[config.mk]
export PLATFORM = ihp-sg13g2
export DESIGN_NAME = multicycle_controller
export DESIGN_NICKNAME = d
export VERILOG_FILES = /design/src/rtl/mips_pkg.sv /design/src/rtl/mem_wait_timer.sv /design/src/rtl/multicycle_controller.sv
export SDC_FILE = /design/constraint.sdc
export NUM_CORES = 1
export LEC_CHECK = 0
export BUFFER_PORTS_ARGS = -buffer_cell sg13g2_buf_2
export CAP_MARGIN = 40
export CORE_MARGIN = 22
export CORE_UTILIZATION = 40
export CTS_BUF_LIST = sg13g2_buf_8
export DETAILED_ROUTE_END_ITERATION = 12
export GPL_TIMING_DRIVEN = 0
export PLACE_DENSITY_LB_ADDON = 0.15
export SLEW_MARGIN = 30
export SYNTH_ARGS = -nofsm -noshare
export SYNTH_HDL_FRONTEND = slang
export SYNTH_SLANG_ARGS = --single-unit
[constraint.sdc]
create_clock -name clk -period 2.4 [get_ports clk]
set_input_delay 0.48 -clock clk [delete_from_list [all_inputs] [get_ports clk]]
set_output_delay 0.48 -clock clk [all_outputs]
set_load 0.02 [all_outputs]
[src/rtl/mips_pkg.sv]
// rtl/mips_pkg.sv - shared opcodes, ALU codes, FSM states and mux encodings for the multicycle controller
package mips_pkg;

    localparam logic [5:0] OP_RTYPE = 6'h00;
    localparam logic [5:0] OP_J     = 6'h02;
    localparam logic [5:0] OP_JAL   = 6'h03;
    localparam logic [5:0] OP_BEQ   = 6'h04;
    localparam logic [5:0] OP_BNE   = 6'h05;
    localparam logic [5:0] OP_ADDI  = 6'h08;
    localparam logic [5:0] OP_XORI  = 6'h0E;
    localparam logic [5:0] OP_LW    = 6'h23;
    localparam logic [5:0] OP_SW    = 6'h2B;

    localparam logic [5:0] FN_JR  = 6'h08;
    localparam logic [5:0] FN_ADD = 6'h20;
    localparam logic [5:0] FN_SUB = 6'h22;
    localparam logic [5:0] FN_AND = 6'h24;
    localparam logic [5:0] FN_OR  = 6'h25;
    localparam logic [5:0] FN_SLT = 6'h2A;

    typedef enum logic [2:0] {
        ALU_ADD  = 3'b000,
        ALU_SUB  = 3'b001,
        ALU_XOR  = 3'b010,
        ALU_SLT  = 3'b011,
        ALU_AND  = 3'b100,
        ALU_NAND = 3'b101,
        ALU_NOR  = 3'b110,
        ALU_OR   = 3'b111
    } alu_op_t;

    typedef enum logic [3:0] {
        S_FETCH    = 4'd0,
        S_DECODE   = 4'd1,
        S_EXEC_R   = 4'd2,
        S_WB_R     = 4'd3,
        S_EXEC_I   = 4'd4,
        S_WB_I     = 4'd5,
        S_MEM_ADDR = 4'd6,
        S_MEM_RD   = 4'd7,
        S_MEM_WB   = 4'd8,
        S_MEM_WR   = 4'd9,
        S_BRANCH   = 4'd10,
        S_JR       = 4'd11,
        S_JUMP     = 4'd12,
        S_FAULT    = 4'd13
    } state_t;

    localparam logic [1:0] PC_SRC_SEQ  = 2'd0;
    localparam logic [1:0] PC_SRC_BR   = 2'd1;
    localparam logic [1:0] PC_SRC_JUMP = 2'd2;
    localparam logic [1:0] PC_SRC_RS   = 2'd3;

    localparam logic [1:0] DST_RT  = 2'd0;
    localparam logic [1:0] DST_RD  = 2'd1;
    localparam logic [1:0] DST_R31 = 2'd2;

    localparam logic [1:0] M2R_ALU = 2'd0;
    localparam logic [1:0] M2R_MEM = 2'd1;
    localparam logic [1:0] M2R_PC  = 2'd2;

    localparam logic [1:0] B_RT      = 2'd0;
    localparam logic [1:0] B_FOUR    = 2'd1;
    localparam logic [1:0] B_IMM     = 2'd2;
    localparam logic [1:0] B_IMM_SH2 = 2'd3;

    function automatic logic r_funct_ok(input logic [5:0] f);
        return (f == FN_ADD) || (f == FN_SUB) || (f == FN_AND) ||
               (f == FN_OR)  || (f == FN_SLT);
    endfunction

    function automatic alu_op_t r_alu_op(input logic [5:0] f);
        case (f)
            FN_SUB:  return ALU_SUB;
            FN_AND:  return ALU_AND;
            FN_OR:   return ALU_OR;
            FN_SLT:  return ALU_SLT;
            default: return ALU_ADD;
        endcase
    endfunction

endpackage

[src/rtl/mem_wait_timer.sv]
// rtl/mem_wait_timer.sv - consecutive not-ready cycle counter for the memory handshake
// clk, reset : clock, async active-high reset
// clr        : zero the count (takes priority over en)
// en         : count one more not-ready cycle
// expired    : the current not-ready cycle is the last one allowed
module mem_wait_timer #(
    parameter int MEM_TIMEOUT = 16
) (
    input  logic clk,
    input  logic reset,
    input  logic clr,
    input  logic en,
    output logic expired
);

    localparam int W = (MEM_TIMEOUT > 0) ? $clog2(MEM_TIMEOUT + 1) : 1;

    logic [W-1:0] cnt;

    always_ff @(posedge clk or posedge reset) begin
        if (reset) begin
            cnt <= '0;
        end else if (clr) begin
            cnt <= '0;
        end else if (en) begin
            cnt <= cnt + W'(1);
        end
    end

    // cnt holds the not-ready cycles already spent, so the limit is hit
    // while the MEM_TIMEOUT-th one is in progress.
    generate
        if (MEM_TIMEOUT > 0) begin : g_limit
            assign expired = (cnt == W'(MEM_TIMEOUT - 1));
        end else begin : g_nolimit
            assign expired = 1'b0;
        end
    endgenerate

endmodule

[src/rtl/multicycle_controller.sv]
// rtl/multicycle_controller.sv - multicycle MIPS-subset control FSM with memory timeout and perf counters
// in : clk, reset (async, active-high), opcode, funct, zero, mem_ready
// out: pc_wr, pc_src, ir_wr, iord, mem_rd, mem_wr, reg_wr, reg_dst, mem_to_reg,
//      alu_src_a, alu_src_b, alu_op, fault, cycle_cnt, instr_cnt
module multicycle_controller
    import mips_pkg::*;
#(
    parameter int CNT_W       = 32,
    parameter int MEM_TIMEOUT = 16,
    parameter bit SUPPORT_JAL = 1'b1
) (
    input  logic             clk,
    input  logic             reset,
    input  logic [5:0]       opcode,
    input  logic [5:0]       funct,
    input  logic             zero,
    input  logic             mem_ready,
    output logic             pc_wr,
    output logic [1:0]       pc_src,
    output logic             ir_wr,
    output logic             iord,
    output logic             mem_rd,
    output logic             mem_wr,
    output logic             reg_wr,
    output logic [1:0]       reg_dst,
    output logic [1:0]       mem_to_reg,
    output logic             alu_src_a,
    output logic [1:0]       alu_src_b,
    output logic [2:0]       alu_op,
    output logic             fault,
    output logic [CNT_W-1:0] cycle_cnt,
    output logic [CNT_W-1:0] instr_cnt
);

    state_t state, next_state;
    logic   in_mem, expired, timeout, is_jal;

    assign in_mem  = (state == S_FETCH) || (state == S_MEM_RD) || (state == S_MEM_WR);
    assign is_jal  = SUPPORT_JAL && (opcode == OP_JAL);
    assign timeout = in_mem && !mem_ready && expired;

    // Not counting outside memory states and on completion leaves the count
    // at zero whenever a memory state is entered.
    mem_wait_timer #(.MEM_TIMEOUT(MEM_TIMEOUT)) u_wait (
        .clk     (clk),
        .reset   (reset),
        .clr     (!in_mem || mem_ready),
        .en      (in_mem && !mem_ready),
        .expired (expired)
    );

    always_comb begin
        next_state = state;
        case (state)
            S_FETCH: begin
                if (mem_ready)    next_state = S_DECODE;
                else if (timeout) next_state = S_FAULT;
            end
            S_DECODE: begin
                case (opcode)
                    OP_RTYPE: begin
                        if (funct == FN_JR)         next_state = S_JR;
                        else if (r_funct_ok(funct)) next_state = S_EXEC_R;
                        else                        next_state = S_FAULT;
                    end
                    OP_ADDI, OP_XORI: next_state = S_EXEC_I;
                    OP_LW, OP_SW:     next_state = S_MEM_ADDR;
                    OP_BEQ, OP_BNE:   next_state = S_BRANCH;
                    OP_J:             next_state = S_JUMP;
                    OP_JAL: begin
                        if (SUPPORT_JAL) next_state = S_JUMP;
                        else             next_state = S_FAULT;
                    end
                    default:          next_state = S_FAULT;
                endcase
            end
            S_EXEC_R:   next_state = S_WB_R;
            S_WB_R:     next_state = S_FETCH;
            S_EXEC_I:   next_state = S_WB_I;
            S_WB_I:     next_state = S_FETCH;
            S_MEM_ADDR: begin
                if (opcode == OP_LW) next_state = S_MEM_RD;
                else                 next_state = S_MEM_WR;
            end
            S_MEM_RD: begin
                if (mem_ready)    next_state = S_MEM_WB;
                else if (timeout) next_state = S_FAULT;
            end
            S_MEM_WB:   next_state = S_FETCH;
            S_MEM_WR: begin
                if (mem_ready)    next_state = S_FETCH;
                else if (timeout) next_state = S_FAULT;
            end
            S_BRANCH:   next_state = S_FETCH;
            S_JR:       next_state = S_FETCH;
            S_JUMP:     next_state = S_FETCH;
            S_FAULT:    next_state = S_FAULT;
            default:    next_state = S_FAULT;
        endcase
    end

    // The IR is only loaded in FETCH, so opcode/funct stay stable through
    // the rest of the instruction and may steer the per-state decode.
    always_comb begin
        pc_wr      = 1'b0;
        pc_src     = PC_SRC_SEQ;
        ir_wr      = 1'b0;
        iord       = 1'b0;
        mem_rd     = 1'b0;
        mem_wr     = 1'b0;
        reg_wr     = 1'b0;
        reg_dst    = DST_RT;
        mem_to_reg = M2R_ALU;
        alu_src_a  = 1'b0;
        alu_src_b  = B_RT;
        alu_op     = ALU_ADD;
        fault      = 1'b0;
        if (!reset) begin
            case (state)
                S_FETCH: begin
                    mem_rd    = 1'b1;
                    alu_src_b = B_FOUR;
                    ir_wr     = mem_ready;
                    pc_wr     = mem_ready;
                end
                S_DECODE:   alu_src_b = B_IMM_SH2;
                S_EXEC_R: begin
                    alu_src_a = 1'b1;
                    alu_op    = r_alu_op(funct);
                end
                S_WB_R: begin
                    reg_wr  = 1'b1;
                    reg_dst = DST_RD;
                end
                S_EXEC_I: begin
                    alu_src_a = 1'b1;
                    alu_src_b = B_IMM;
                    alu_op    = (opcode == OP_XORI) ? ALU_XOR : ALU_ADD;
                end
                S_WB_I:     reg_wr = 1'b1;
                S_MEM_ADDR: begin
                    alu_src_a = 1'b1;
                    alu_src_b = B_IMM;
                end
                S_MEM_RD: begin
                    mem_rd = 1'b1;
                    iord   = 1'b1;
                end
                S_MEM_WB: begin
                    reg_wr     = 1'b1;
                    mem_to_reg = M2R_MEM;
                end
                S_MEM_WR: begin
                    mem_wr = 1'b1;
                    iord   = 1'b1;
                end
                S_BRANCH: begin
                    alu_src_a = 1'b1;
                    alu_op    = ALU_SUB;
                    pc_src    = PC_SRC_BR;
                    pc_wr     = (opcode == OP_BNE) ? !zero : zero;
                end
                S_JR: begin
                    pc_wr  = 1'b1;
                    pc_src = PC_SRC_RS;
                end
                S_JUMP: begin
                    pc_wr  = 1'b1;
                    pc_src = PC_SRC_JUMP;
                    if (is_jal) begin
                        reg_wr     = 1'b1;
                        reg_dst    = DST_R31;
                        mem_to_reg = M2R_PC;
                    end
                end
                S_FAULT:    fault = 1'b1;
                default:    fault = 1'b0;
            endcase
        end
    end

    always_ff @(posedge clk or posedge reset) begin
        if (reset) begin
            state     <= S_FETCH;
            cycle_cnt <= '0;
            instr_cnt <= '0;
        end else begin
            state <= next_state;
            if (state != S_FAULT) begin
                cycle_cnt <= cycle_cnt + CNT_W'(1);
            end
            // FETCH waiting on itself is not a retirement; FAULT never reaches FETCH.
            if ((state != S_FETCH) && (next_state == S_FETCH)) begin
                instr_cnt <= instr_cnt + CNT_W'(1);
            end
        end
    end

endmodule

==> key figures, run 1 <==
Run status
  • Status: finished, violations left
  • Violated checks: max-fanout violations

Drt
  • Initial DRT Pass Iterations: 4
  • Via Count: 3664
  • WL final: 16480 um
  • Detail Route Antenna Nets: 0
  • Routed vias/inst: 6.026
  • Residual DRC: 0
  • DRT iter0 DRCs: 184
  • Drt wl/cell: 27.11 um

Layout
  • Final net count: 619
  • Layout cell share with drive strength beyond 1: 0.2500
  • Syn-to-layout area delta: 19.67%
  • Final Util: 0.4918
  • Antenna diode count: 0
  • Design Area, Final: 9315 um^2

Pwr
  • Worst vdd ir: 0.007445 V
  • Seq pwr share: 0.494
  • Combinational Power Share: 0.291
  • Leak: 650.7 nW
  • Cell Pwr Density: 425.7 nW/um^2
  • Sw power: 1.140 mW
  • Clock network fraction of total power: 0.215
  • Switch share: 0.2875
  • Internal Power: 2.825 mW
  • Design Power: 3.965 mW

Logic synthesis
  • Yosys cell types: 38
  • Mean Syn Cell Area: 16.96 um^2
  • Flops & latches, synth: 73
  • Syn Inst Count: 459
  • Syn Nets: 475
  • Post-synth top area share: 0.4595
  • Ys flop type: dfrbpq_1
  • Cell Area, Synth: 7784 um^2
  • Register area share after synthesis: 0.4595
  • Synth Warn #: 1
  • Most frequent cell after synthesis: dfrbpq_1
  • Commonest cells in the netlist: dfrbpq_1, xnor2_1, nand2_1, nand3_1, xor2_1
  • Synth area leader: dfrbpq_1
  • Largest cells by area after synthesis: dfrbpq_1, xnor2_1, xor2_1, nand3_1, nand2_1

Floorplan
  • # Taps: 0
  • Starting Density: 0.4109
  • Die X: 183.5 um
  • Core ar.: 18940 um^2
  • Row cnt: 36
  • Die Ht: 183.5 um
  • Boundary pin count: 99
  • Die footprint: 33670 um^2

STA
  • Final period utilization: 0.9164
  • Worst-Margin Slew: 299.4 ps
  • Highest clock rate: 0.4547 GHz
  • Worst rel slew slack: 0.8806
  • Worst Skew: 8.722 ps
  • Final Setup Violations: 0
  • Pins Over Slew Limit: 0
  • Setup_tns: 0 ps
  • RSZ-0062 raised after global routing: no
  • Clock period minus worst slack: 2199 ps
  • Final hold vios: 0
  • Max-fanout violation count: 1

Critical path
  • Critical Path RT: 1920 ps
  • Crit Path Category: primary input to output port
  • R2r setup slk: 210 ps
  • Worst Setup End Kind: output port
  • Startpoint Class: primary input
  • Worst-path maximum fanout: 8
  • Critical Path AT: 1720 ps

Clocking
  • Worst-skew pair later-pin latency: 230 ps
  • Total clock sinks: 73
  • H-tree levels: 4
  • Max clock buf depth: 2
  • CTS buffer count: 17
  • CTS clk-pin slew, worst paths: 30 ps
  • Clk root buf: buf_8
  • CTS tree: done

GRT
  • Initial antenna violation count: 0
  • Total grt overflow: 0
  • Largest net degree at the start of global routing: 17
  • First-pass GRT wire length: 26040 um
  • Vias in the first global route: 3889
  • GRT Total Usage: 0.06729

Flow run
  • Max cap viols: 0

Placed design
  • IO Port Bufs: 91
  • Routability cong.: 0.5180
  • Dpl hpwl: 12910 um
  • DP Area: 8829 um^2

Min path
  • Hold WC Path Type: register to register
[logic make-up after synthesis]
group                  after synthesis  synth area share
AO/OA/AOI/OAI                       31           0.04333
XOR/XNOR                            70            0.1305
buffers and inverters               48           0.06131
flip-flops                          73            0.4595
multiplexers                         1          0.002331
AND/OR/NAND/NOR                    236            0.3030
[worst max-delay path: stages]
cell	delay, ps
buf_2	60
buf_1	90
buf_1	170
inv_2	40
buf_1	130
buf_1	230
buf_2	210
nand2_1	90
a21oi_1	90
buf_2	120
[power by group through the flow]
stage / combinational, mW / sequential [mW] / clock, mW
after global placement: 1.07 / 1.97 / 0
after CTS: 1.15 / 1.96 / 0.879
final: 1.15 / 1.96 / 0.854
after floorplan: 0.698 / 2.02 / 0
after detailed placement: 1.14 / 1.98 / 0
after global routing: 1.26 / 1.98 / 0.919
[worst paths after layout]
check / startpoint / end / depth (start not counted)
setup / recovery: reset / alu_src_b[1] / 10
setup reg to reg: state[0] / instr_cnt[17] / 14
hold reg to reg: cycle_cnt[31] / cycle_cnt[31] / 1
hold / removal: cycle_cnt[31] / cycle_cnt[31] / 1
min in group asynchronous: reset / cycle_cnt[22] / 6
max in group asynchronous: reset / instr_cnt[17] / 7
[state kept, by name (all words and copies together) (netlist names)]
signal	count
cycle_cnt	32
instr_cnt	32
state	4
u_wait.cnt	5
[metrics by stage]
step / setup WS [ps] / hold slack [ps] / std cells
after detailed placement: 28.70 / 279.1 / 580
after CTS: 66.06 / 289.8 / 604
after global routing: 21.69 / 300.3 / 608
after floorplan: 350.5 / 280.3 / 459
after global placement: -61.91 / 273.1 / 550
final: 200.6 / 282.6 / 608
[cell type report]
type | count | area (um^2)
clock buffers | 17 | 401.0
multi-input cells | 338 | 3730
flip-flops and latches | 73 | 3576
plain buffers | 32 | 370.1
clock inverters | 7 | 38.10
inverters | 16 | 108.9
repair buffers | 125 | 1090
fillers | 1123 | 9627
[placed cells by master (no fill, tap or decap), types with 6 or more instances in the layout]
cell / synthesis / routed
and4_1: 7 / 7
and2_1: 16 / 16
xor2_1: 31 / 31
buf_1: 13 / 45
buf_4: 7 / 7
a21oi_1: 10 / 10
nor3_1: 14 / 14
nand4_1: 23 / 23
nand2_1: 37 / 37
nor4_1: 18 / 18
buf_2: 9 / 101
nor2b_1: 8 / 8
dfrbpq_1: 73 / 73
buf_8: 2 / 20
xnor2_1: 39 / 39
nand2b_1: 14 / 14
o21ai_1: 6 / 6
nand3_1: 36 / 36
inv_1: 13 / 19
nor2_1: 29 / 29
nor4_2: 12 / 12
[timing repair]
action                     CTS  global route
gates resized for setup      0             1
setup endpoints to repair    0             9
setup buffers                0             4
hold buffers                 0             0
[metal layers]
layer | wire length (um) | global-route usage | up-vias
Metal5 | 0 | 0 | -
Metal4 | 231 | 0 | 0
Metal3 | 6955 | 0.1055 | 59
Metal2 | 9296 | 0.1712 | 1650
Metal1 | - | - | 1955
Note: power is estimated with default switching activity, not from simulation.
==> run 2, diff against run 1 <==
--- a/config.mk
+++ b/config.mk
@@ -13,6 +13,7 @@
 export DETAILED_ROUTE_END_ITERATION = 12
 export GPL_TIMING_DRIVEN = 0
 export PLACE_DENSITY_LB_ADDON = 0.15
+export REMOVE_ABC_BUFFERS = 1
 export SLEW_MARGIN = 30
 export SYNTH_ARGS = -nofsm -noshare
 export SYNTH_HDL_FRONTEND = slang
==> run 2 against run 1 <==
The run still ends with max-fanout violations unresolved. Hold slack worse by 5.2 ps. First-iteration DRC count fell by 29%. Non-clock buffer count down 17.
==> key figures, run 2 (synthesis gave the netlist of run 1 again) <==
Drt
  • Detail Route Antenna Nets: 0
  • DRT iter0 DRCs: 130
  • WL final: 16460 um
  • Routed vias/inst: 6.058
  • Drt wl/cell: 27.85 um
  • Initial DRT Pass Iterations: 4
  • Metal4 WL: 97 um
  • Residual DRC: 0
  • Length of routed Metal3 wiring: 7125 um
  • Via Count: 3580
  • Routed Metal2 length: 9236 um

Floorplan
  • Die Ht: 183.5 um
  • Row cnt: 36
  • Core ar.: 18940 um^2
  • Boundary pin count: 99
  • # Taps: 0
  • Starting Density: 0.4109
  • Die footprint: 33670 um^2
  • Die X: 183.5 um

GRT
  • Total grt overflow: 0
  • First-pass GRT wire length: 25360 um
  • Vias in the first global route: 3662
  • Initial antenna violation count: 0
  • Largest net degree at the start of global routing: 17
  • GRT Total Usage: 0.06610

Clocking
  • Worst-skew pair later-pin latency: 220 ps
  • Hold buffer count at CTS: 0
  • H-tree levels: 4
  • Clk root buf: buf_8
  • Total clock sinks: 73
  • CTS tree: done
  • CTS clk-pin slew, worst paths: 30 ps
  • Max clock buf depth: 2
  • CTS buffer count: 17

STA
  • Pins Over Slew Limit: 0
  • Final period utilization: 0.9521
  • RSZ-0062 raised after global routing: no
  • Final worst slack: 114.9 ps
  • Worst rel slew slack: 0.8555
  • Highest clock rate: 0.4376 GHz
  • Final hold vios: 0
  • Final Setup Violations: 0
  • Setup_tns: 0 ps
  • Clock period minus worst slack: 2285 ps
  • Max-fanout violation count: 1
  • Worst Skew: 6.191 ps
  • Worst-Margin Slew: 362.2 ps

Run status
  • Violated checks: max-fanout violations
  • Status: finished, violations left

Layout
  • Antenna diode count: 0
  • Final net count: 602
  • Biggest regs: cycle_cnt: 32 flops, instr_cnt: 32 flops, u_wait.cnt: 5 flops
  • Most common cell after layout, fill and taps aside: buf_2
  • FF/Latch Area: 3576 um^2
  • Layout cell share with drive strength beyond 1: 0.2487
  • Highest-count cells in the layout ignoring fill and taps: buf_2, dfrbpq_1, xnor2_1
  • Syn-to-layout area delta: 16.64%
  • Fillcell total: 1163
  • Multi-input gate area: 3743 um^2

Placed design
  • IO Port Bufs: 98
  • Dpl hpwl: 12930 um
  • DP Worst Slack: -103.7 ps
  • Routability cong.: 0.5202

Pwr
  • Worst vdd ir: 0.007696 V
  • Leak: 653.8 nW
  • Cell Pwr Density: 430.2 nW/um^2
  • Design Power: 3.906 mW

Critical path
  • Crit Path Category: register to register
  • Startpoint Class: register
  • Worst-path maximum fanout: 8
  • Worst Setup End Kind: register
  • Critical Path AT: 2380 ps
  • Critical Path RT: 2490 ps
  • R2r setup slk: 110 ps

Min path
  • Hold WC Path Type: register to register

Flow run
  • Max cap viols: 0
==> run 2: cell count changes in the layout (fill, tap and decap cells not counted) <==
cell | before | now
inv_1 | 19 | 20
buf_4 | 7 | 1
buf_8 | 20 | 17
buf_16 | 1 | 0
buf_2 | 101 | 105
nor4_2 | 12 | 13
buf_1 | 45 | 34
or2_1 | 5 | 4
inv_2 | 2 | 1
or2_2 | 0 | 1
nor4_1 | 18 | 17
==> run 2: stage by stage <==
step	util	hold slack [ps]	cells	instance area (um^2)
floorplan	-	282.4	427	7414
global placement	0.4383	271.3	525	8303
detailed placement	0.4536	274.9	565	8593
CTS	0.4775	283.6	590	9045
global route	0.4793	293.5	591	9079
finish	0.4793	277.5	591	9079
==> run 2: final timing paths <==
check	from	end	cells past startpoint
max in group asynchronous	reset	cycle_cnt[30]	5
worst min register to register	cycle_cnt[31]	cycle_cnt[31]	1
worst max-delay path	state[0]	instr_cnt[29]	13
worst max register to register	state[0]	instr_cnt[29]	13
min in group asynchronous	reset	instr_cnt[9]	3
worst min-delay path	cycle_cnt[31]	cycle_cnt[31]	1
==> run 2: per-layer routing <==
metal | vias up | track usage | part of all wire
Metal1 | 1907 | - | -
Metal4 | 0 | 0 | 0.0059
Metal2 | 1644 | 0.1683 | 0.56
Metal5 | - | 0 | 0
Metal3 | 29 | 0.1035 | 0.43
==> run 2: final cells by class <==
cell class | count | area share
Timing Repair Buffer | 140 | 0.1337
Sequential cell | 73 | 0.3939
Clock buffer | 17 | 0.04416
Clock inverter | 7 | 0.004197
Inverter | 16 | 0.01179
Multi-Input combinational cell | 338 | 0.4123
==> run 2: worst max-delay path, stage by stage, from the launching register on <==
cell      delay (ps)
dfrbpq_1         170
buf_1            130
buf_1            200
nor2b_1          280
a221oi_1         170
or4_2            250
a22oi_1          150
a21oi_2           80
buf_2            150
inv_4             30
buf_1            160
buf_2            200
nor4_1            90
xor2_1           100
==> run 2: where the power goes <==
group | internal (mW) | switching, mW
clock network | 0.523 | 0.338
registers | 1.86 | 0.0870
logic | 0.374 | 0.720
total | 2.76 | 1.14
==> run 2: what timing repair did <==
item,in CTS,in global routing
resized for setup,3,6
setup buffers,1,1
pin swaps,1,1
endpoints found under the setup margin,15,15
